This run uses the IHP SG13G2 PDK with a modified .lib file. The gates' delay, capacitance and power values were changed, so the results differ from those of the original IHP SG13G2. The other PDK files (.lef, .gds, wire RC) are unchanged.

**config.mk**
```make
export PLATFORM = ihp-sg13g2
export DESIGN_NAME = fifo_write_arbiter_flat
export DESIGN_NICKNAME = d
export VERILOG_FILES = /design/src/rtl/fifo_write_arbiter_pkg.sv /design/src/rtl/fifo_write_arbiter_if.sv /design/src/rtl/fifo_write_arbiter_pick.sv /design/src/rtl/fifo_write_arbiter.sv /design/src/flat_wrapper.sv
export SDC_FILE = /design/constraint.sdc
export NUM_CORES = 1
export LEC_CHECK = 0
export BUFFER_PORTS_ARGS = -buffer_cell sg13g2_buf_2
export CORE_UTILIZATION = 43
export DETAILED_ROUTE_END_ITERATION = 7
export HOLD_SLACK_MARGIN = 0.1
export LIB_FILES = /design/modified/sg13g2_stdcell_typ_1p20V_25C.lib
export PLACE_DENSITY = 0.78
export SLEW_MARGIN = 20
export SYNTH_ARGS = -nofsm -noshare
export SYNTH_HDL_FRONTEND = slang
export SYNTH_SLANG_ARGS = --single-unit
```
**constraint.sdc**
```tcl
create_clock -name clk -period 1.15 [get_ports clk]
set_input_delay 0.0575 -clock clk [delete_from_list [all_inputs] [get_ports clk]]
set_output_delay 0.0575 -clock clk [all_outputs]
set_load 0.1 [all_outputs]
```
**src/rtl/fifo_write_arbiter_pkg.sv**
```systemverilog
// Shared types and helpers for the FIFO write-port arbiter.
// Package fifo_arb_pkg: arbiter state enum and the rotating pick function.
package fifo_arb_pkg;

   localparam int unsigned MAX_NREQ  = 16;
   localparam int unsigned MAX_IDX_W = 4;

   typedef enum logic {
      IDLE   = 1'b0,
      LOCKED = 1'b1
   } arb_state_t;

   typedef struct packed {
      logic                 found;
      logic [MAX_IDX_W-1:0] idx;
   } pick_t;

   // First asserted bit of valid, searching ptr, ptr+1, ... and wrapping at nreq-1.
   function automatic pick_t rr_pick(input logic [MAX_NREQ-1:0]  valid,
                                     input logic [MAX_IDX_W-1:0] ptr,
                                     input int unsigned          nreq);
      pick_t       r;
      int unsigned cand;
      r = '0;
      for (int unsigned k = 0; k < MAX_NREQ; k++) begin
         cand = 32'(ptr) + k;
         if (cand >= nreq) cand = cand - nreq;
         if (k < nreq && !r.found && valid[cand[MAX_IDX_W-1:0]]) begin
            r.found = 1'b1;
            r.idx   = cand[MAX_IDX_W-1:0];
         end
      end
      return r;
   endfunction

endpackage

```
**src/rtl/fifo_write_arbiter_if.sv**
```systemverilog
// Producer-side and FIFO-write-side signals of the arbiter.
// master: the environment (producers plus the FIFO full flag); slave: the arbiter.
interface fifo_write_arbiter_if #(
   parameter int WIDTH = 8,
   parameter int NREQ  = 4
);
   logic [NREQ-1:0]       req_valid;
   logic [NREQ-1:0]       req_last;
   logic [NREQ*WIDTH-1:0] req_data;
   logic [NREQ-1:0]       req_ready;
   logic                  fifo_full;
   logic                  fifo_shift_in;
   logic [WIDTH-1:0]      fifo_wdata;

   modport master (
      output req_valid, req_last, req_data, fifo_full,
      input  req_ready, fifo_shift_in, fifo_wdata
   );

   modport slave (
      input  req_valid, req_last, req_data, fifo_full,
      output req_ready, fifo_shift_in, fifo_wdata
   );
endinterface

```
**src/rtl/fifo_write_arbiter_pick.sv**
```systemverilog
// Rotating priority encoder: lowest-distance valid requester from ptr.
module rr_priority_pick
   import fifo_arb_pkg::*;
#(
   parameter int NREQ  = 4,
   parameter int IDX_W = $clog2(NREQ)
) (
   input  logic [NREQ-1:0]  valid,
   input  logic [IDX_W-1:0] ptr,
   output logic             found,
   output logic [IDX_W-1:0] idx
);

   logic [MAX_NREQ-1:0]  valid_ext;
   logic [MAX_IDX_W-1:0] ptr_ext;
   pick_t                pick;

   // Widen to the package's fixed width, pick, and narrow the index back.
   always_comb begin
      valid_ext             = '0;
      valid_ext[NREQ-1:0]   = valid;
      ptr_ext               = '0;
      ptr_ext[IDX_W-1:0]    = ptr;
      pick                  = rr_pick(valid_ext, ptr_ext, int'(NREQ));
      found                 = pick.found;
      idx                   = pick.idx[IDX_W-1:0];
   end

endmodule

```
**src/rtl/fifo_write_arbiter.sv**
```systemverilog
// Round-robin arbiter sharing one FIFO write port among NREQ producers,
// with packet lock so multi-word packets are never interleaved.
// Optional macro ARB_TIMEOUT_EN: force-release a lock whose owner stays idle
// for TIMEOUT cycles and pulse timeout_err.
module fifo_write_arbiter
   import fifo_arb_pkg::*;
#(
   parameter  int WIDTH   = 8,
   parameter  int NREQ    = 4,
   parameter  int TIMEOUT = 16,
   localparam int IDX_W   = $clog2(NREQ)
) (
   input  logic                 clk,
   input  logic                 res_n,
   fifo_write_arbiter_if.slave  bus,
   output logic                 locked,
   output logic [IDX_W-1:0]     lock_id,
   output logic                 timeout_err
);

   if (NREQ < 2 || NREQ > int'(MAX_NREQ)) begin : g_bad_nreq
      $error("fifo_write_arbiter: NREQ must be 2..16");
   end
   if (TIMEOUT < 1) begin : g_bad_timeout
      $error("fifo_write_arbiter: TIMEOUT must be at least 1");
   end

   arb_state_t       state, state_nxt;
   logic [IDX_W-1:0] rr_ptr, rr_nxt, lock_nxt;
   logic [IDX_W-1:0] pick_idx, grant_idx;
   logic             pick_found, grant_vld, grant_last;

   function automatic logic [IDX_W-1:0] next_idx(input logic [IDX_W-1:0] i);
      return (i == IDX_W'(NREQ - 1)) ? '0 : i + 1'b1;
   endfunction

   rr_priority_pick #(
      .NREQ  (NREQ),
      .IDX_W (IDX_W)
   ) u_pick (
      .valid (bus.req_valid),
      .ptr   (rr_ptr),
      .found (pick_found),
      .idx   (pick_idx)
   );

   // Grant: round-robin pick when idle, owner only when locked; nothing while full or in reset.
   always_comb begin
      grant_vld = 1'b0;
      grant_idx = rr_ptr;
      if (res_n && !bus.fifo_full) begin
         if (state == IDLE) begin
            grant_vld = pick_found;
            grant_idx = pick_idx;
         end else begin
            grant_vld = bus.req_valid[lock_id];
            grant_idx = lock_id;
         end
      end
   end

   assign grant_last        = bus.req_last[grant_idx];
   assign bus.fifo_shift_in = grant_vld;
   assign locked            = (state == LOCKED);

   // Steer the granted producer onto the FIFO write port; zero data when idle.
   always_comb begin
      bus.req_ready  = '0;
      bus.fifo_wdata = '0;
      for (int i = 0; i < NREQ; i++) begin
         if (grant_vld && grant_idx == IDX_W'(i)) begin
            bus.req_ready[i] = 1'b1;
            bus.fifo_wdata   = bus.req_data[i*WIDTH +: WIDTH];
         end
      end
   end

`ifdef ARB_TIMEOUT_EN
   localparam int TMO_W = $clog2(TIMEOUT + 1);

   logic [TMO_W-1:0] tmo_cnt, tmo_nxt;
   logic             tmo_err_nxt;
`endif

   // Next state, rotation pointer, lock owner (and idle-owner counter when enabled).
   always_comb begin
      state_nxt   = state;
      rr_nxt      = rr_ptr;
      lock_nxt    = lock_id;
`ifdef ARB_TIMEOUT_EN
      tmo_nxt     = tmo_cnt;
      tmo_err_nxt = 1'b0;
`endif
      case (state)
         IDLE: begin
            if (grant_vld) begin
               rr_nxt = next_idx(grant_idx);
               if (!grant_last) begin
                  state_nxt = LOCKED;
                  lock_nxt  = grant_idx;
               end
            end
         end
         LOCKED: begin
            if (grant_vld) begin
`ifdef ARB_TIMEOUT_EN
               tmo_nxt = '0;
`endif
               if (grant_last) begin
                  state_nxt = IDLE;
                  rr_nxt    = next_idx(lock_id);
               end
            end
`ifdef ARB_TIMEOUT_EN
            else if (res_n && !bus.fifo_full && !bus.req_valid[lock_id]) begin
               if (tmo_cnt == TMO_W'(TIMEOUT - 1)) begin
                  state_nxt   = IDLE;
                  rr_nxt      = next_idx(lock_id);
                  tmo_nxt     = '0;
                  tmo_err_nxt = 1'b1;
               end else begin
                  tmo_nxt = tmo_cnt + 1'b1;
               end
            end
`endif
         end
         default: state_nxt = IDLE;
      endcase
   end

   // State, pointer and owner registers.
   always_ff @(posedge clk or negedge res_n) begin
      if (!res_n) begin
         state   <= IDLE;
         rr_ptr  <= '0;
         lock_id <= '0;
      end else begin
         state   <= state_nxt;
         rr_ptr  <= rr_nxt;
         lock_id <= lock_nxt;
      end
   end

`ifdef ARB_TIMEOUT_EN
   // Idle-owner counter and the one-cycle forced-release pulse.
   always_ff @(posedge clk or negedge res_n) begin
      if (!res_n) begin
         tmo_cnt     <= '0;
         timeout_err <= 1'b0;
      end else begin
         tmo_cnt     <= tmo_nxt;
         timeout_err <= tmo_err_nxt;
      end
   end
`else
   assign timeout_err = 1'b0;
`endif

endmodule

```
**src/flat_wrapper.sv**
```systemverilog
// flat-port wrapper written by rule: the top's interface ports become plain ports
module fifo_write_arbiter_flat import fifo_arb_pkg::*;
#(
   parameter  int WIDTH   = 8,
   parameter  int NREQ    = 4,
   parameter  int TIMEOUT = 16,
   localparam int IDX_W   = $clog2(NREQ)
)
  (clk, res_n, locked, lock_id, timeout_err, bus_req_valid, bus_req_last, bus_req_data, bus_fifo_full, bus_req_ready, bus_fifo_shift_in, bus_fifo_wdata);
  fifo_write_arbiter_if #(.WIDTH(WIDTH), .NREQ(NREQ)) bus_i ();
  input  logic clk;
  input  logic res_n;
  output logic locked;
  output logic [IDX_W-1:0] lock_id;
  output logic timeout_err;
  input wire logic [$bits(bus_i.req_valid)-1:0] bus_req_valid;
  input wire logic [$bits(bus_i.req_last)-1:0] bus_req_last;
  input wire logic [$bits(bus_i.req_data)-1:0] bus_req_data;
  input wire logic [$bits(bus_i.fifo_full)-1:0] bus_fifo_full;
  output wire logic [$bits(bus_i.req_ready)-1:0] bus_req_ready;
  output wire logic [$bits(bus_i.fifo_shift_in)-1:0] bus_fifo_shift_in;
  output wire logic [$bits(bus_i.fifo_wdata)-1:0] bus_fifo_wdata;
  assign bus_i.req_valid = bus_req_valid;
  assign bus_i.req_last = bus_req_last;
  assign bus_i.req_data = bus_req_data;
  assign bus_i.fifo_full = bus_fifo_full;
  assign bus_req_ready = bus_i.req_ready;
  assign bus_fifo_shift_in = bus_i.fifo_shift_in;
  assign bus_fifo_wdata = bus_i.fifo_wdata;
  fifo_write_arbiter #(.WIDTH(WIDTH), .NREQ(NREQ), .TIMEOUT(TIMEOUT)) u_core (.clk(clk), .res_n(res_n), .bus(bus_i), .locked(locked), .lock_id(lock_id), .timeout_err(timeout_err));
endmodule
```
**ihp-sg13g2_excerpts/config.mk**
```make
# From ihp-sg13g2/config.mk (excerpt)
# The design's config.mk overrides what is set with ?=.
export DONT_USE_CELLS += \
sg13g2_lgcp_1 \
sg13g2_sighold \
sg13g2_slgcp_1 \
sg13g2_dfrbp_2
export IO_PLACER_V ?= Metal2
export IO_PLACER_H ?= Metal3
export CORE_MARGIN ?= 17.5
export PLACE_DENSITY ?= 0.65
export MIN_ROUTING_LAYER    ?= Metal2
export MAX_ROUTING_LAYER    ?= Metal5
```
**ihp-sg13g2_excerpts/tech.lef**
```lef
# From ihp-sg13g2/lef/sg13g2_tech.lef (excerpt)
LAYER Metal1
  TYPE ROUTING ;
  DIRECTION HORIZONTAL ;
  PITCH 0.42 ;
  WIDTH 0.16 ;
END Metal1
LAYER Metal2
  TYPE ROUTING ;
  DIRECTION VERTICAL ;
  PITCH 0.48 ;
  WIDTH 0.20 ;
END Metal2
LAYER Metal3
  TYPE ROUTING ;
  DIRECTION HORIZONTAL ;
  PITCH 0.42 ;
  WIDTH 0.20 ;
END Metal3
LAYER Metal4
  TYPE ROUTING ;
  DIRECTION VERTICAL ;
  PITCH 0.48 ;
  WIDTH 0.20 ;
END Metal4
LAYER Metal5
  TYPE ROUTING ;
  DIRECTION HORIZONTAL ;
  PITCH 0.42 ;
  WIDTH 0.20 ;
END Metal5
# From ihp-sg13g2/lef/sg13g2_stdcell.lef (excerpt)
SITE CoreSite
  CLASS CORE ;
  SIZE 0.48 BY 3.78 ;
END CoreSite
```
**ihp-sg13g2_excerpts/setRC.tcl**
```tcl
# From ihp-sg13g2/setRC.tcl (excerpt)
# kohm/um and pF/um, for estimates until the routed wires are extracted.
set_layer_rc -layer Metal2 -resistance 2.53519E-03 -capacitance 1.69121E-04
set_layer_rc -layer Metal3 -resistance 1.54329E-03 -capacitance 1.82832E-04
set_layer_rc -layer Metal4 -resistance 6.31424E-04 -capacitance 1.66454E-04
set_layer_rc -layer Metal5 -resistance 6.84051E-04 -capacitance 8.57431E-05
set_wire_rc -signal -resistance 2.07259E-03 -capacitance 1.73072E-04
set_wire_rc -clock -resistance 2.48603E-03 -capacitance 1.44812E-04
```
**ihp-sg13g2_excerpts/modified/cells.lib**
```liberty
/* modified .lib (not the original values) */
/* Excerpt of the modified library that the flow read. It holds, for a selection of cell families,
   the type with the most total area after synthesis (run 1). Some cells of the worst setup path
   after layout (run 1) are included. Some of that path's arcs have their delay table, with only the
   index points near the path's slews and loads. Of an arc's conditions, only those that set its
   delay on the path are kept. The other tables are samples, cut to their first index points.
   Everything else is left out. */
/* /design/modified/sg13g2_stdcell_typ_1p20V_25C.lib (modified) */
library (sg13g2_stdcell_typ_1p20V_25C) {
  delay_model : table_lookup;
  capacitive_load_unit (1,pf);
  leakage_power_unit : "1pW";
  time_unit : "1ns";
  voltage_unit : "1V";
  nom_voltage : 1.2;
  power_lut_template (POWER_7x7ds1) {
    variable_1 : input_transition_time;
    variable_2 : total_output_net_capacitance;
  }
  lu_table_template (TIMING_DELAY_7x7ds1) {
    variable_1 : input_net_transition;
    variable_2 : total_output_net_capacitance;
  }
  power_lut_template (passive_POWER_7x1ds1) {
    variable_1 : input_transition_time;
  }
  cell (sg13g2_a21oi_1) {
    area : 9.072;
    cell_leakage_power : 64.1071;
    pin (Y) {
      direction : "output";
      function : "!((A1*A2)+B1)";
    }
    pin (A1) {
      direction : "input";
      capacitance : 0.00286322;
    }
    pin (A2) {
      direction : "input";
      capacitance : 0.00289702;
    }
    pin (B1) {
      direction : "input";
      capacitance : 0.00273438;
    }
  }
  cell (sg13g2_a221oi_1) {
    area : 14.5152;
    pin (Y) {
      direction : "output";
      function : "!((A1*A2)+(B1*B2)+C1)";
      timing () {
        related_pin : "A1";
        timing_sense : negative_unate;
        timing_type : combinational;
        when : "(A2 * B1 * !B2 * !C1)";
        cell_rise (TIMING_DELAY_7x7ds1) {
          index_1 ("0.0186, 0.0966");
          index_2 ("0.001, 0.0234");
          values ( \
            "0.142031, 0.408776", \
            "0.179732, 0.449274" \
          );
        }
      }
    }
    pin (A1) {
      direction : "input";
      capacitance : 0.00281822;
    }
    pin (A2) {
      direction : "input";
      capacitance : 0.00285235;
    }
    pin (B1) {
      direction : "input";
      capacitance : 0.0027783;
    }
    pin (B2) {
      direction : "input";
      capacitance : 0.00286956;
    }
    pin (C1) {
      direction : "input";
      capacitance : 0.0027131;
    }
  }
  cell (sg13g2_and2_1) {
    area : 9.072;
    cell_leakage_power : 132.106;
    pin (X) {
      direction : "output";
      function : "(A*B)";
      timing () {
        related_pin : "A";
        timing_sense : positive_unate;
        timing_type : combinational;
        cell_fall (TIMING_DELAY_7x7ds1) {
          index_1 ("0.0186, 0.0966");
          index_2 ("0.001, 0.0234, 0.039");
          values ( \
            "0.0518701, 0.103314, 0.135444", \
            "0.0827425, 0.135469, 0.167729" \
          );
        }
      }
      internal_power () {
        related_pin : "B";
        rise_power (POWER_7x7ds1) {
          index_1 ("0.0186, 0.0966");
          index_2 ("0.001, 0.0234");
          values ( \
            "0.00905876, 0.00952533", \
            "0.00877296, 0.00919062" \
          );
        }
      }
    }
    pin (A) {
      direction : "input";
      capacitance : 0.00213575;
    }
    pin (B) {
      direction : "input";
      capacitance : 0.00213034;
    }
  }
  cell (sg13g2_buf_1) {
    area : 7.2576;
    pin (X) {
      direction : "output";
      function : "A";
      timing () {
        related_pin : "A";
        timing_sense : positive_unate;
        timing_type : combinational;
        cell_fall (TIMING_DELAY_7x7ds1) {
          index_1 ("0.0186, 0.0966");
          index_2 ("0.001, 0.0234, 0.039");
          values ( \
            "0.0384698, 0.0787604, 0.104225", \
            "0.0624013, 0.103759, 0.129272" \
          );
        }
      }
    }
    pin (A) {
      direction : "input";
      capacitance : 0.00196915;
    }
  }
  cell (sg13g2_buf_8) {
    area : 23.5872;
    cell_leakage_power : 678.836;
    pin (X) {
      direction : "output";
      function : "A";
    }
    pin (A) {
      direction : "input";
      capacitance : 0.00745223;
    }
  }
  cell (sg13g2_dfrbpq_1) {
    area : 48.9888;
    cell_leakage_power : 326.73;
    pin (Q) {
      direction : "output";
      function : "IQ";
    }
    pin (CLK) {
      direction : "input";
      capacitance : 0.00235423;
      internal_power () {
        rise_power (passive_POWER_7x1ds1) {
          index_1 ("0.0186, 0.0966, 0.174");
          values ( \
            "0.012041, 0.0116199, 0.0116487" \
          );
        }
      }
    }
    pin (D) {
      direction : "input";
      capacitance : 0.00120668;
    }
    pin (RESET_B) {
      direction : "input";
      capacitance : 0.00432366;
    }
    ff (IQ,IQN) {
      clear : "RESET_B'";
      clocked_on : "CLK";
      next_state : "D";
    }
  }
  cell (sg13g2_dfrbpq_2) {
    area : 50.8032;
    pin (Q) {
      direction : "output";
      function : "IQ";
      timing () {
        related_pin : "CLK";
        timing_sense : non_unate;
        timing_type : rising_edge;
        cell_rise (TIMING_DELAY_7x7ds1) {
          index_1 ("0.0186, 0.0966, 0.174");
          index_2 ("0.001, 0.0468");
          values ( \
            "0.192601, 0.275132", \
            "0.235782, 0.318303", \
            "0.265322, 0.347824" \
          );
        }
      }
    }
    pin (CLK) {
      direction : "input";
      capacitance : 0.0023622;
    }
    pin (D) {
      direction : "input";
      capacitance : 0.00120979;
    }
    pin (RESET_B) {
      direction : "input";
      capacitance : 0.00436111;
    }
    ff (IQ,IQN) {
      clear : "RESET_B'";
      clocked_on : "CLK";
      next_state : "D";
    }
  }
  cell (sg13g2_inv_1) {
    area : 5.4432;
    cell_leakage_power : 60.4831;
    pin (Y) {
      direction : "output";
      function : "!(A)";
      timing () {
        related_pin : "A";
        timing_sense : negative_unate;
        timing_type : combinational;
        cell_rise (TIMING_DELAY_7x7ds1) {
          index_1 ("0.0186, 0.0966, 0.174");
          index_2 ("0.001, 0.0234");
          values ( \
            "0.0263228, 0.108668", \
            "0.0509868, 0.163045", \
            "0.0633079, 0.206118" \
          );
        }
      }
    }
    pin (A) {
      direction : "input";
      capacitance : 0.00212191;
    }
  }
  cell (sg13g2_mux2_1) {
    area : 18.144;
    pin (X) {
      direction : "output";
      function : "(!S*A0)+(S*A1)";
      timing () {
        related_pin : "S";
        timing_sense : negative_unate;
        timing_type : combinational;
        when : "(A0 * !A1)";
        cell_fall (TIMING_DELAY_7x7ds1) {
          index_1 ("0.0186, 0.0966");
          index_2 ("0.001, 0.0234");
          values ( \
            "0.11643, 0.171935", \
            "0.144473, 0.199917" \
          );
        }
      }
    }
    pin (A0) {
      direction : "input";
      capacitance : 0.0020298;
    }
    pin (A1) {
      direction : "input";
      capacitance : 0.00210577;
    }
    pin (S) {
      direction : "input";
      capacitance : 0.00368673;
    }
  }
  cell (sg13g2_mux4_1) {
    area : 38.1024;
    cell_leakage_power : 427.777;
    pin (X) {
      direction : "output";
      function : "(A0*(!S0*!S1))+(A1*(S0*!S1))+(A2*(!S0*S1))+(A3*(S0*S1))";
      internal_power () {
        related_pin : "S1";
        rise_power (POWER_7x7ds1) {
          index_1 ("0.0186, 0.0966");
          index_2 ("0.001, 0.0234");
          values ( \
            "0.0121958, 0.0126865", \
            "0.012677, 0.0132713" \
          );
        }
      }
    }
    pin (A0) {
      direction : "input";
      capacitance : 0.00203115;
    }
    pin (A1) {
      direction : "input";
      capacitance : 0.00201461;
    }
    pin (A2) {
      direction : "input";
      capacitance : 0.00203017;
    }
    pin (A3) {
      direction : "input";
      capacitance : 0.00207525;
    }
    pin (S0) {
      direction : "input";
      capacitance : 0.00602161;
    }
    pin (S1) {
      direction : "input";
      capacitance : 0.00366318;
    }
  }
  cell (sg13g2_nand2_1) {
    area : 7.2576;
    cell_leakage_power : 57.6844;
    pin (Y) {
      direction : "output";
      function : "!(A*B)";
    }
    pin (A) {
      direction : "input";
      capacitance : 0.00213559;
    }
    pin (B) {
      direction : "input";
      capacitance : 0.00220381;
    }
  }
  cell (sg13g2_nand4_1) {
    area : 10.8864;
    pin (Y) {
      direction : "output";
      function : "!(A*B*C*D)";
      timing () {
        related_pin : "A";
        timing_sense : negative_unate;
        timing_type : combinational;
        cell_fall (TIMING_DELAY_7x7ds1) {
          index_1 ("0.0966, 0.174, 0.3294");
          index_2 ("0.001, 0.0234");
          values ( \
            "0.0916122, 0.296451", \
            "0.111873, 0.33302", \
            "0.140872, 0.399106" \
          );
        }
      }
    }
    pin (A) {
      direction : "input";
      capacitance : 0.00212456;
    }
    pin (B) {
      direction : "input";
      capacitance : 0.00222765;
    }
    pin (C) {
      direction : "input";
      capacitance : 0.00224151;
    }
    pin (D) {
      direction : "input";
      capacitance : 0.00221951;
    }
  }
  cell (sg13g2_nor3_1) {
    area : 9.072;
    cell_leakage_power : 60.8538;
    pin (Y) {
      direction : "output";
      function : "!(A+B+C)";
    }
    pin (A) {
      direction : "input";
      capacitance : 0.00267977;
    }
    pin (B) {
      direction : "input";
      capacitance : 0.00268981;
    }
    pin (C) {
      direction : "input";
      capacitance : 0.0025799;
    }
  }
  cell (sg13g2_nor4_2) {
    area : 21.7728;
    pin (Y) {
      direction : "output";
      function : "!(A+B+C+D)";
      timing () {
        related_pin : "B";
        timing_sense : negative_unate;
        timing_type : combinational;
        cell_fall (TIMING_DELAY_7x7ds1) {
          index_1 ("0.0186, 0.0966");
          index_2 ("0.001, 0.0468, 0.078");
          values ( \
            "0.0236359, 0.0690838, 0.0982969", \
            "0.0500101, 0.108469, 0.139218" \
          );
        }
      }
    }
    pin (A) {
      direction : "input";
      capacitance : 0.0051254;
    }
    pin (B) {
      direction : "input";
      capacitance : 0.00508827;
    }
    pin (C) {
      direction : "input";
      capacitance : 0.00504813;
    }
    pin (D) {
      direction : "input";
      capacitance : 0.00492523;
    }
  }
  cell (sg13g2_o21ai_1) {
    area : 9.072;
    cell_leakage_power : 135.505;
    pin (Y) {
      direction : "output";
      function : "!((A1+A2)*B1)";
      timing () {
        related_pin : "A2";
        timing_sense : negative_unate;
        timing_type : combinational;
        cell_rise (TIMING_DELAY_7x7ds1) {
          index_1 ("0.0186, 0.0966");
          index_2 ("0.001, 0.0234");
          values ( \
            "0.0748593, 0.276946", \
            "0.112509, 0.32255" \
          );
        }
      }
    }
    pin (A1) {
      direction : "input";
      capacitance : 0.00364127;
    }
    pin (A2) {
      direction : "input";
      capacitance : 0.00360785;
    }
    pin (B1) {
      direction : "input";
      capacitance : 0.0034664;
    }
  }
  cell (sg13g2_or4_1) {
    area : 14.5152;
    cell_leakage_power : 120.386;
    pin (X) {
      direction : "output";
      function : "(A+B+C+D)";
      timing () {
        related_pin : "A";
        timing_sense : positive_unate;
        timing_type : combinational;
        cell_rise (TIMING_DELAY_7x7ds1) {
          index_1 ("0.0186, 0.0966, 0.174");
          index_2 ("0.001, 0.0234, 0.039");
          values ( \
            "0.051338, 0.104265, 0.137846", \
            "0.0840788, 0.13689, 0.170482", \
            "0.106703, 0.160453, 0.193922" \
          );
        }
      }
    }
    pin (A) {
      direction : "input";
      capacitance : 0.00225143;
    }
    pin (B) {
      direction : "input";
      capacitance : 0.00217252;
    }
    pin (C) {
      direction : "input";
      capacitance : 0.00214402;
    }
    pin (D) {
      direction : "input";
      capacitance : 0.00207259;
    }
  }
  cell (sg13g2_tielo) {
    area : 7.2576;
    cell_leakage_power : 67.6822;
    pin (L_LO) {
      direction : "output";
      function : "0";
    }
  }
  cell (sg13g2_xnor2_1) {
    area : 14.5152;
    cell_leakage_power : 124.651;
    pin (Y) {
      direction : "output";
      function : "!(A^B)";
      timing () {
        related_pin : "A";
        timing_sense : non_unate;
        timing_type : combinational;
        cell_rise (TIMING_DELAY_7x7ds1) {
          index_1 ("0.0186, 0.0966");
          index_2 ("0.001, 0.0234");
          values ( \
            "0.0484125, 0.165909", \
            "0.0729246, 0.194539" \
          );
        }
      }
    }
    pin (A) {
      direction : "input";
      capacitance : 0.00489096;
    }
    pin (B) {
      direction : "input";
      capacitance : 0.00442683;
    }
  }
}
```
(results with the modified .lib)
After elaboration in Yosys (flattened, before gate mapping)
Cells that the tools add are included.
Widths: inputs -> output; s select.
{ "totals": {"ff_bits": 5, "output_inout_bits": 17, "inputBits": 43} }
{ "op_classes": {"add_sub_neg": 9, "mux": 42, "n_reduce_logical": 15, "magnitude_cmp": 10, "bitwise": 2, "eq_ne": 7} }
{ "op_table": {"columns": ["op", "count"], "rows": [
  ["$mux 8", 4],
  ["$lt 4x5->1 const B", 4],
  ["$mux 5", 4],
  ["$bmux 1 s4", 4],
  ["$mux 4", 4],
  ["$mux 1", 15],
  ["$mux 2", 7],
  ["$sub 3x3->4 const B", 3],
  ["$ge 3x3->1 const B", 3],
  ["$logic_and 1x1->1", 8],
  ["$add 2x2->3 const B", 2],
  ["$eq 2x2->1 const B", 3],
  ["$lt 2x3->1 const B", 2],
  ["$reduce_and 3->1", 2],
  ["$add 2x1->2 const B", 2],
  ["$bmux 1 s2", 2],
  ["$logic_not 1->1", 4],
  ["$ne 2x2->1 const B", 2],
  ["$pmux 2 s2", 1],
  ["$sub 2x3->4 const B", 1],
  ["$add 2x1->3 const B", 1],
  ["$ge 2x3->1 const B", 1],
  ["$eq 2x1->1 const B", 1],
  ["$logic_not 2->1", 1],
  ["3 further kinds", 4]
]} }

Logic depth before layout (Yosys ltp)
Gate-level depths: netlist (run 1).
{ "logic_depth": {"ltp_word": 22, "depth_mapped": 10, "ltp_nobuf": 7} }

Cells and area by module
A second synthesis (run 1) with hierarchy kept.
{ "unflattened": {"cells_unflattened": 109, "area_unflattened_um2": 1567.6} }
{ "by_module_without_submodules": {"columns": ["module", "cells_per_inst", "seq_area_each_um2", "n_inst", "area_per_inst_um2"], "rows": [
  ["fifo_write_arbiter", 95, 244.9, 1, 1424.3],
  ["rr_priority_pick", 14, 0.0, 1, 143.3]
]} }

Least setup slack after synthesis (run 1)
Ideal clock, no wire load.
{ "synth_path": {"path_type": "register to output", "startpoint": "register u_core.lock_id[1]", "endpoint": "output port bus_fifo_wdata[0]", "path_buffers": 0, "arrival_ns": 1.969, "required_time_ns": 1.092, "slack_ns": -0.877, "stages_incl_launch_ff": 6, "cell_sequence": "dfrbpq_1 -> mux4_1 -> mux2_1 -> nand2_1 -> inv_1 -> and2_1"} }
{ "synth_between": {"elab_chain_cells": 9, "word_cells_on_any_way": 18} }
{ "synth_rtl": {"columns": ["element", "line_no", "source"], "rows": [
  ["start: declaration", "fifo_write_arbiter.sv:17", "output logic [IDX_W-1:0] lock_id,"],
  ["start signal: assignment", "fifo_write_arbiter.sv:140", "lock_id <= lock_nxt;"],
  ["$bmux 1 s2 *", "fifo_write_arbiter.sv:56", "grant_vld = bus.req_valid[lock_id];"],
  ["$mux 1 (implied by the code) *", "fifo_write_arbiter.sv:56", null],
  ["$mux 1 *", "fifo_write_arbiter.sv:52", "if (state == IDLE) begin"],
  ["$mux 1 *", "fifo_write_arbiter.sv:51", "if (res_n && !bus.fifo_full) begin"],
  ["via bus_fifo_shift_in", "flat_wrapper.sv:21", "output wire logic [$bits(bus_i.fifo_shift_in)-1:0] bus_fifo_shift_in;"],
  ["$logic_and 1x1->1", "fifo_write_arbiter.sv:71", "if (grant_vld && grant_idx == IDX_W'(i)) begin"],
  ["$mux 8 (3 in a row)", "fifo_write_arbiter.sv:71", null],
  ["$mux 8 *", "fifo_write_arbiter.sv:71", null],
  ["end: declaration", "flat_wrapper.sv:22", "output wire logic [$bits(bus_i.fifo_wdata)-1:0] bus_fifo_wdata;"]
]} }
The timed path passes the listed nets; every way through them passes the cells marked *. The select of a mux whose other input is x is not followed.

Worst setup path in the final report (run 1)
{ "layout_path": {"startpoint": "register u_core.rr_ptr[1]", "endpoint": "register u_core.rr_ptr[0]"} }
{ "layout_between": {"elab_chain_cells": 20, "word_cells_on_any_way": 48} }
{ "layout_rtl": {"columns": ["element", "line_no", "source"], "rows": [
  ["start: declaration", "fifo_write_arbiter.sv:29", "logic [IDX_W-1:0] rr_ptr, rr_nxt, lock_nxt;"],
  ["start signal: assignment", "fifo_write_arbiter.sv:139", "rr_ptr <= rr_nxt;"],
  ["parallel branches: the longest is 20 deep, another holds $sub 3x3->4", null, null]
]} }
Parallel ways; which one is timed is not known. The select of a mux whose other input is x is not followed.
A chain may end at the register's enable or synchronous reset.

The excerpt's cells in the synthesized netlist (run 1)
{ "synth_cells_by_type": {"columns": ["lib_cell", "count", "total_area_um2"], "rows": [
  ["mux4_1", 9, 342.9],
  ["dfrbpq_1", 5, 244.9],
  ["mux2_1", 8, 145.2],
  ["and2_1", 13, 117.9],
  ["nand2_1", 13, 94.3],
  ["o21ai_1", 8, 72.6],
  ["buf_8", 3, 70.8],
  ["nor3_1", 6, 54.4],
  ["a21oi_1", 5, 45.4],
  ["inv_1", 7, 38.1],
  ["a221oi_1", 2, 29.0],
  ["buf_1", 3, 21.8],
  ["nand4_1", 2, 21.8],
  ["nor4_2", 1, 21.8],
  ["or4_1", 1, 14.5],
  ["xnor2_1", 1, 14.5],
  ["tielo", 1, 7.3],
  ["types not in the excerpt (14)", 31, 335.6],
  ["all cells", 119, 1692.8]
]} }

Worst setup path after layout (run 1), arc by arc
Loads are pin plus wire capacitance. Wire resistance can move a delay away from a plain table lookup.
{ "layout_path_start": {"path_type": "register to register", "launch_clk_at_ns": 0.0994} }
{ "layout_path_arcs": {"columns": ["lib_cell", "pins", "edge_in_out", "input_wire_delay_ns", "input_transition_ns", "load_pF", "arc_delay_ns"], "rows": [
  ["dfrbpq_2", "CLK -> Q", "rise -> rise", 0.0000, 0.0249, 0.0198, 0.2298],
  ["buf_4", "A -> X", "rise -> rise", 0.0004, 0.0604, 0.0228, 0.0810],
  ["mux2_1", "S -> X", "rise -> fall", 0.0004, 0.0292, 0.0060, 0.1327],
  ["nor2b_2", "A -> Y", "fall -> rise", 0.0000, 0.0356, 0.0187, 0.0738],
  ["nor4_2", "B -> Y", "rise -> fall", 0.0004, 0.0775, 0.0136, 0.0587],
  ["buf_1", "A -> X", "fall -> fall", 0.0002, 0.0446, 0.0044, 0.0525],
  ["o21ai_1", "A2 -> Y", "fall -> rise", 0.0000, 0.0176, 0.0039, 0.1005],
  ["nand4_1", "A -> Y", "rise -> fall", 0.0000, 0.0994, 0.0041, 0.1208],
  ["buf_2", "A -> X", "fall -> fall", 0.0000, 0.1010, 0.0155, 0.0865],
  ["and2_1", "A -> X", "fall -> fall", 0.0002, 0.0276, 0.0093, 0.0745],
  ["a221oi_1", "A1 -> Y", "fall -> rise", 0.0001, 0.0371, 0.0025, 0.1685]
]} }
{ "layout_path_end": {"arrival_ns": 1.2805, "required_time_ns": 1.0786, "slack_ns": -0.2019} }

(results with the modified .lib)
==> results.md, run 1 <==
* Initial antenna violation count at 0
* Compound-Gate Fraction of Synth Area at 0.141
* Vias post-DR at 1325
* Clock power frac at 0.039
* Setup_tns at -2610 ps
* DRC violations left at 0
* CTS tree: done
* Placed instance count at 214
* Sw frac at 0.373
* Failing checks: negative setup slack
* Clock Latency Late Sink at approximately 100 ps
* Synth top area cells: mux4_1 20%, dfrbpq_1 14%, mux2_1 8.6%, and2_1 7.0%, nand2_1 5.6%
* N_taps at 0
* Top delay family on crit path: simple AND/OR/NAND/NOR gates
* Combinational share of power at 0.817
* Status: complete, but fails checks
* Register area at 254 sq um
* Cells after synthesis at between 100 and 150
* Die area at around 9600 sq um
* Unrepaired setup endpoints after global routing: true
* Slew @ Worst Pin at approximately 170 ps
* Mux share of post-synthesis cell area at 0.300
* Commonest cells in the netlist: 13 x and2_1, 13 x nand2_1, 9 x mux4_1, 8 x mux2_1, 8 x o21ai_1
* Crit path kind: flip-flop to flip-flop
* Cell leakage power at ~86 nW
* # diodes at 0
* Port Buffer Count at 58
* Ys flop type: dfrbpq_1
* Initial DRC Count at approximately 150
* Routed vias/inst at 5.81
* Critical Path Source Type: flip-flop
* CP cell instances: buf_4, mux2_1, nor2b_2, nor4_2, buf_1, o21ai_1, nand4_1, buf_2, and2_1, a221oi_1
* Avg Cell Area, Syn at about 14 sq um
* Power per standard cell area at 1130 nW/um^2
* Required time worst endpoint at between 1000 and 1500 ps
* # Max-Cap Violations at 0
* Seq pwr share at 0.144
* Share of layout cells above drive strength 1 at 0.509
* Share of the synthesized area in the top cell type at 0.203
* Final nets at ~270
* Largest family of logic cells by synthesized area: simple AND/OR/NAND/NOR gates
* Final hold vios at 0
* Die Ht at around 98 microns
* WP data arrival at about 1300 ps
* Tcrit/Tclk final at 1.18
* DR WL/cell at around 26 microns
* Setup Skew at between 0.8 and 0.9 ps
* Total grt overflow at 0
* Fillers at between 150 and 200
* Fin crit period at 1350 ps
* TritonRoute pass-1 iters at 4
* Slew Limit Headroom at 0.931
* Worst-path clk slew at approximately 20 ps
* Cell internal pwr at between 2 and 2.5 mW
* CTS Buf Count at 3
* Std-Cell Rows at 16
* Seq/Total Area, Yosys at 0.145
* Synth Register Bits at 5
* Global Route Usage Sum at 0.0896
* CORE AREA at approximately 3800 sq um
* # setup viols final at 17
* Buf/Inv on CP at 3
* Maximum VDD drop at ~0.0078 V
* Detailed placer's ending HPWL at 4920 microns
* Reg2reg setup slack at -200 ps
* First-pass GRT wire length at roughly 9000 microns
* Area growth, synth to finish at 73.8%
* Synthesized cell area at approximately 1700 sq um
* Max Root-Sink Buffers at 2
* Critical Path Sink Type: flip-flop
* Post-layout util at 0.780
* Initial core utilization at 0.449
* # clock sinks at 5
* Max-fanout violation count at 0
* Synth warnings at 1
* CTS H-Tree Depth at 1
* Worst path slowest cell: dfrbpq_2
* Pwr Total at 3.34 mW
* Final slew viol count at 0
* Switching power total at 1.24 mW
* Max Clk Rate at roughly 740 MHz
* Synth cell types at 31
* Final setup margin at -202 ps
* Final WL at 5990 microns
* Via count of the first global-routing pass at ~1300
* Simple logic cell fraction of the synthesized area at 0.307
* Clock Tree Root: buf_2
* Post-route ant nets at 0
* XOR/XNOR Fraction of Synth Area at 0.00857
* CP peak stage delay at approximately 230 ps
* Largest net degree at the start of global routing at 9
* Gpl congestion at between 0.5 and 0.6
* Synth area leader: mux4_1
* Post-synth net total at 162
* Worst Hold Class: input port to async pin
* Crit-path max FO at 4
* Boundary pin count at 60
* Die width at a little under 100 microns
* Multi-input logic area at between 1000 and 1500 sq um
* Finished Layout Cells at about 230
* Placement Setup Slack at -229 ps
==> final timing paths <==
path                                                    start                             to  depth (start not counted)
min in group clk                             bus_req_valid[1]   u_core.rr_ptr[0]$_DFFE_PN0P_                          4
worst min-delay path                                    res_n   u_core.rr_ptr[0]$_DFFE_PN0P_                          2
worst max register to register   u_core.rr_ptr[1]$_DFFE_PN0P_   u_core.rr_ptr[0]$_DFFE_PN0P_                         10
worst max-delay path             u_core.rr_ptr[1]$_DFFE_PN0P_   u_core.rr_ptr[0]$_DFFE_PN0P_                         10
max in group asynchronous                               res_n  u_core.lock_id[1]$_DFFE_PN0P_                          2
worst min register to register  u_core.lock_id[0]$_DFFE_PN0P_  u_core.lock_id[0]$_DFFE_PN0P_                          2
==> power groups by stage <==
stage               logic [mW]  clock network, mW  registers, mW
floorplan                 1.78                  0          0.621
global placement          2.24                  0          0.467
detailed placement        2.31                  0          0.468
CTS                       2.64              0.136          0.475
global route              2.87              0.148          0.489
finish                    2.73              0.131          0.479
==> cells by family (layout without fill, tap and decap cells) <==
kind of cell,after synthesis,in the layout
xor gates and xnor gates,1,1
and+or+nand+nor,57,57
buffers and inverters,15,124
DFF,5,5
other,1,1
AOI/OAI and AO/OA,22,22
muxes,18,18
==> state kept, by name (all words and copies together) (netlist names) <==
| name | count |
|---|---|
| u_core.rr_ptr | 2 |
| u_core.locked | 1 |
| u_core.lock_id | 2 |
==> final cells by class <==
class / count / share of cell area
multi-input combinational: 98 / 0.470
tie: 1 / 0.00247
timing repair buffer: 113 / 0.409
inverter: 7 / 0.0191
clock buffer: 4 / 0.0123
sequential: 5 / 0.0863
==> what timing repair did <==
action                     in CTS  in global routing
setup endpoints to repair      17                 18
hold buffers                    0                  0
pin swaps                      16                 10
resized for setup              41                  7
setup buffers                   9                  1
==> layout by cell type (no fill, tap or decap), drive strengths merged, types with 2 or more instances in the layout <==
cell type	n
nand2b	4
a21o	3
mux4	9
nand3	3
and2	13
nand2	13
nor4	2
dfrbpq	5
buf	117
o21ai	8
nand4	2
nor3	6
nor2	5
a21oi	8
nor2b	5
mux2	9
inv	7
a221oi	2
==> per-layer routing <==
metal / up-vias / global-route usage / wire length [microns]
Metal2: 599 / 0.269 / 3220
Metal1: 657 / - / -
Metal5: - / 0 / 0
Metal4: 0 / 0.00210 / 527
Metal3: 69 / 0.109 / 2240
==> metrics by stage <==
step / cell area, sq um / hold WS [ps]
after floorplan: 1840 / 169
after global placement: 2530 / 334
after detailed placement: 2530 / 337
after CTS: 2910 / 227
after global routing: 2940 / 237
final: 2940 / 237
Power figures use the tool's default switching activity.
==> run 2, diff against run 1 <==
CORE_UTILIZATION = 44   (was 43)
CTS_BUF_LIST = sg13g2_buf_2 sg13g2_buf_4 sg13g2_buf_8   (was not set)
PLACE_DENSITY = 0.8   (was 0.78)
(results with the modified .lib)
==> run 2 against run 1 <==
  * The run still ends with negative setup slack unresolved
  * Sequential cell count did not move
  * Global-route usage rose by 0.97 points
  * Via count rose by 11%
  * Utilization rose by 2.2 points
  * Register-to-register slack got worse by 90 ps
  * Clock power barely moved
  * Cell count rose by 1.8%
  * Non-clock buffer count rose by 4
  * Clock-buffer cell count did not move
  * Total power rose by 2.8%
  * Critical path depth fell by 2
  * Largest power group unchanged
==> results.md, run 2 (synthesis gave the netlist of run 1 again) <==
* Detailed placer's ending HPWL at slightly below 5000 microns
* Via count of the first global-routing pass at roughly 1400
* Placed instance count at about 220
* CP peak stage delay at around 220 ps
* Worst setup endpoint: u_core.rr_ptr[1]$_DFFE_PN0P_
* First-pass GRT wire length at 9990 microns
* Initial antenna violation count at 0
* Tcrit/Tclk final at 1.25
* Final nets at between 200 and 300
* N_taps at 0
* Initial core utilization at 0.456
* Share of layout cells above drive strength 1 at 0.526
* Die width at 97.0 microns
* # Max-Cap Violations at 0
* Crit path from: u_core.rr_ptr[1]$_DFFE_PN0P_
* WP data arrival at about 1400 ps
* Post-route ant nets at 0
* Vias post-DR at ~1500
* Std-Cell Rows at 16
* Power per standard cell area at 1150 nW/um^2
* Placement Setup Slack at -255 ps
* Crit path kind: flip-flop to flip-flop
* Die Ht at a little under 100 microns
* Max Clk Rate at about 700 MHz
* Post-layout util at 0.802
* Final setup margin at -288 ps
* Reg2reg start: u_core.rr_ptr[1]$_DFFE_PN0P_
* Levels on crit path at 8
* Port Buffer Count at 58
* Global Route Usage Sum at 0.0993
* Commonest cells after routing, fill and taps aside: 69 x buf_2, 38 x buf_1, 12 x buf_8
* Fillers at around 150
* Setup Skew at around 4.5 ps
* Final slew viol count at 0
* Initial DRC Count at roughly 210
* Cell leakage power at about 79 nW
* Multi-input logic area at 1390 sq um
* Total grt overflow at 0
* # hold bufs at CTS at 0
* Largest net degree at the start of global routing at 8
* CTS Buf Count at 3
* Final hold vios at 0
* TritonRoute pass-1 iters at 4
* CORE AREA at 3720 sq um
* Max-fanout violation count at 0
* DR WL/cell at around 30 microns
* Critical Path Source Type: flip-flop
* Fin crit period at 1440 ps
* CTS tree: done
* Crit-path max FO at 4
* Most common cell after layout, fill and taps aside: buf_2
* # clock sinks at 5
* Reg2Reg Depth at 8
* Clock Tree Root: buf_2
* Placement-stage cell area at roughly 2500 sq um
* Worst path slowest cell: dfrbpq_2
* Unrepaired setup endpoints after global routing: true
* CTS H-Tree Depth at 1
* Top delay family on crit path: compound AO/OA/AOI/OAI gates
* Worst-path clk slew at 30 ps
* Max Root-Sink Buffers at 2
* CP most frequent cell: o21ai_1
* Boundary pin count at 60
* Buf/Inv on CP at 1
* Critical Path Sink Type: flip-flop
* Failing checks: negative setup slack
* CP cell instances: nand2b_1, a21oi_2, nor4_2, o21ai_1, o21ai_1, a21o_1, buf_2, mux2_1
* DRC violations left at 0
* Slew @ Worst Pin at 203 ps
* Reg2reg setup slack at -290 ps
* Area growth, synth to finish at 76.1%
* Required time worst endpoint at ~1100 ps
* Clock Latency Late Sink at approximately 100 ps
* # setup viols final at 17
* Worst Hold Class: input port to async pin
* Finished Layout Cells at around 230
* Maximum VDD drop at approximately 0.023 V
* Gpl congestion at approximately 0.47
* Routed vias/inst at about 6.4
* Fin area at just under 3000 sq um
* R2R Path End: u_core.rr_ptr[1]$_DFFE_PN0P_
* Final WL at about 7000 microns
* # diodes at 0
* Status: complete, but fails checks
* Register area at roughly 250 sq um
* Slew Limit Headroom at 0.919
* Die area at 9410 sq um
run 2: changes by cell type in the layout (fill, tap and decap cells not counted), moves of 2 or more:
| cell | before | now |
|---|---|---|
| buf_2 | 61 | 69 |
| buf_4 | 2 | 0 |
| buf_8 | 14 | 12 |
| nand2_1 | 9 | 11 |
| nand2_2 | 4 | 2 |
run 2: power breakdown:
group,switching (mW),internal (mW),total [mW]
combinational,1.22,1.61,2.83
sequential,0.0710,0.401,0.472
clock,0.0411,0.0900,0.131
run 2: how the worst min path moves through the flow:
stage | startpoint | end | slack, ps | cells after the start
after floorplan | res_n | u_core.rr_ptr[0]$_DFFE_PN0P_ | 170 | 0
after global placement | res_n | u_core.lock_id[1]$_DFFE_PN0P_ | 340 | 2
after detailed placement | res_n | u_core.lock_id[0]$_DFFE_PN0P_ | 340 | 2
after CTS | res_n | u_core.rr_ptr[0]$_DFFE_PN0P_ | 240 | 2
after global routing | res_n | u_core.lock_id[0]$_DFFE_PN0P_ | 250 | 2
final | res_n | u_core.lock_id[1]$_DFFE_PN0P_ | 240 | 2
run 2: through the flow:
stage	hold slack [ps]	power (mW)	TNS [ps]
finish	242	3.43	-3700
global route	246	3.58	-4660
CTS	243	3.18	-1890
detailed placement	345	2.77	-2660
global placement	336	2.71	-2090
floorplan	169	2.40	-2290
run 2: timing repair:
item / 4_1_cts / 5_1_grt
gates resized for setup: 35 / 19
setup buffers: 8 / 7
pin swaps: 12 / 12
setup endpoints to repair: 17 / 17
run 2: final cells by class:
class	instances	area share
sequential	5	0.0852
clock buffer	4	0.0122
inverter	7	0.0195
timing repair buffer	117	0.416
multi-input combinational	98	0.465
tie	1	0.00243
run 2: metal layers:
metal	track usage	vias to the layer above	wire [microns]
Metal1	-	671	-
Metal2	0.293	699	3830
Metal3	0.113	106	2240
Metal4	0.0193	0	905
Metal5	0	-	0
==> run 3, diff against run 2 <==
ABC_AREA = 1   (was not set)
CORE_AREA = 18 18 81 84   (was not set)
CORE_UTILIZATION = not set   (was 44)
DIE_AREA = 0 0 99 102   (was not set)
PLACE_DENSITY = 0.74   (was 0.8)
(results with the modified .lib)
==> run 3 against run 2 <==
  * Critical path type is now flip-flop to output port
  * The run still ends with negative setup slack unresolved
  * Cell area increased by 3.4%
  * Non-clock buffer count rose by 15
  * Wire length is 11% lower
  * Global-route usage decreased by 1.6 points
  * Clock skew shrank 4.2 ps
  * Combinational power fell by 9.9%
  * Critical path depth is 8 higher
  * Sequential cell count unchanged
  * Largest power group unchanged
  * Cell count up 22%
  * Utilization is 3.3 points lower
  * Highest routed layer unchanged
  * Maximum frequency down 8.5%
==> results.md, run 3 <==
* Detailed placer's ending HPWL at 4310 microns
* Global Route Usage Sum at 0.0831
* Final hold vios at 0
* Commonest cells in the netlist: 43 x nor2_1, 23 x nand2_1, 16 x a22oi_1, 9 x nor2b_1, 9 x nor3_1
* Final nets at 327
* Avg Cell Area, Syn at between 10 and 15 sq um
* Synth cell types at 22
* Routed vias/inst at a little over 5
* Compound-Gate Fraction of Synth Area at 0.143
* Synth warnings at 1
* Unrepaired setup endpoints after global routing: true
* N_taps at 0
* Clock Tree Root: buf_2
* First-pass GRT wire length at roughly 9400 microns
* Std-Cell Rows at 17
* Die area at roughly 10000 sq um
* Initial DRC Count at 74
* Final slew viol count at 0
* Cell leakage power at 88.7 nW
* Post-synth net total at between 150 and 200
* Synth top area cells: nor2_1 20%, dfrbpq_1 16%, a22oi_1 11%, nand2_1 11%, nor2b_1 5.3%
* Seq/Total Area, Yosys at 0.160
* CORE AREA at ~4000 sq um
* DRC violations left at 0
* CTS H-Tree Depth at 1
* XOR/XNOR Fraction of Synth Area at 0.0190
* # hold bufs at CTS at 0
* Critical Path Source Type: flip-flop
* Clock Latency Late Sink at approximately 100 ps
* Power per standard cell area at 1010 nW/um^2
* Most common cell after layout, fill and taps aside: buf_2
* Status: complete, but fails checks
* Hold slack at 247 ps
* Area growth, synth to finish at 102%
* Ys flop type: dfrbpq_1
* TritonRoute pass-1 iters at 4
* Failing checks: negative setup slack
* Finished Layout Cells at about 280
* Post-layout util at 0.769
* Largest net degree at the start of global routing at 9
* # Max-Cap Violations at 0
* Gpl congestion at about 0.6
* Tcrit/Tclk final at 1.37
* Share of the synthesized area in the top cell type at 0.204
* Synth Register Bits at 5
* Synth area leader: nor2_1
* Max Root-Sink Buffers at 2
* Setup Skew at ~0.35 ps
* # setup viols final at 18
* CTS Buf Count at 3
* # diodes at 0
* Cells after synthesis at 150
* Max Clk Rate at 636 MHz
* Slew @ Worst Pin at between 150 and 200 ps
* Final WL at between 6000 and 7000 microns
* WP data arrival at 1510 ps
* Fillers at approximately 180
* Critical Path Sink Type: output port
* Max-fanout violation count at 0
* DR WL/cell at 22.0 microns
* # clock sinks at 5
* Top-count cell post-synth: nor2_1
* Die width at approximately 100 microns
* Simple logic cell fraction of the synthesized area at 0.575
* Initial core utilization at 0.381
* Die Ht at 102 microns
* Setup_tns at -6050 ps
* Vias post-DR at ~1500
* Mux share of post-synthesis cell area at 0
* Worst-path clk slew at about 30 ps
* Post-route ant nets at 0
* Boundary pin count at 60
* Largest family of logic cells by synthesized area: simple AND/OR/NAND/NOR gates
* Slew Limit Headroom at 0.938
* CTS tree: done
* Required time worst endpoint at 1090 ps
* Worst Hold Class: input port to async pin
* Commonest cells after routing, fill and taps aside: 64 x buf_2, 54 x buf_1, 27 x nor2_2
* Final setup margin at -421 ps
* Via count of the first global-routing pass at 1528
* Placed instance count at 257
* Crit path kind: flip-flop to output port
* Port Buffer Count at 58
* Synthesized cell area at 1530 sq um
* Crit-path max FO at 8
* Share of layout cells above drive strength 1 at 0.534
* Total grt overflow at 0
* Fin crit period at approximately 1600 ps
* Initial antenna violation count at 0
* Maximum VDD drop at roughly 0.0061 V
run 3: routing by layer:
metal,wire (microns),up-vias,track usage
Metal1,-,765,-
Metal2,3150,661,0.191
Metal3,2920,41,0.145
Metal4,167,0,0
Metal5,0,-,0
run 3: critical path, stage by stage (launching register included):
cell	delay [ps]
dfrbpq_2	250
buf_8	70
xor2_1	140
nand2_2	70
nand2_2	60
buf_1	60
nor3_2	30
nor3_2	70
nor2b_1	40
nor2_2	90
buf_2	80
inv_4	40
nor3_2	90
buf_8	80
a22oi_1	110
nand2_2	60
buf_8	80
run 3: stage by stage:
stage / instance area [sq um] / worst slack (ps) / power, mW
floorplan: 1570 / -1130 / 1.73
CTS: 2930 / -327 / 2.91
global placement: 2440 / -342 / 2.27
detailed placement: 2440 / -379 / 2.29
global route: 3080 / -542 / 3.33
finish: 3080 / -421 / 3.13
run 3: final timing paths:
path / from / to / slack [ps] / depth (start not counted)
max: u_core.rr_ptr[0]$_DFFE_PN0P_ / bus_fifo_wdata[2] / -420 / 16
min: res_n / u_core.lock_id[0]$_DFFE_PN0P_ / 250 / 2
max reg2reg: u_core.rr_ptr[0]$_DFFE_PN0P_ / u_core.lock_id[0]$_DFFE_PN0P_ / -400 / 18
min reg2reg: u_core.lock_id[0]$_DFFE_PN0P_ / u_core.lock_id[0]$_DFFE_PN0P_ / 380 / 2
max in group asynchronous: res_n / u_core.rr_ptr[1]$_DFFE_PN0P_ / 880 / 2
min in group clk: bus_req_last[1] / u_core.lock_id[1]$_DFFE_PN0P_ / 300 / 8
run 3: cells by family after synthesis:
group	after synthesis
compound gates	21
other cells	1
xor+xnor	2
simple gates	104
buf+inv	17
flops	5
run 3: area by class of cell:
cell class              count  area [sq um]  share of cell area
repair buffers            132          1380               0.447
multi-input cells         127          1300               0.423
flip-flops and latches      5           252              0.0818
inverters                  14           107              0.0347
clock buffers               4          36.3              0.0118
tie cells                   1          7.26             0.00235
run 3: report_power, final:
group | internal (mW) | total [mW] | switching (mW)
Sequential | 0.393 | 0.453 | 0.0599
Combinational | 1.20 | 2.55 | 1.34
Clock | 0.0900 | 0.129 | 0.0394
Total | 1.69 | 3.13 | 1.44
run 3: what timing repair did:
action / 4_1_cts / 5_1_grt
pin swaps: 24 / 21
setup endpoints to repair: 18 / 18
setup buffers: 16 / 8
gates resized for setup: 53 / 25
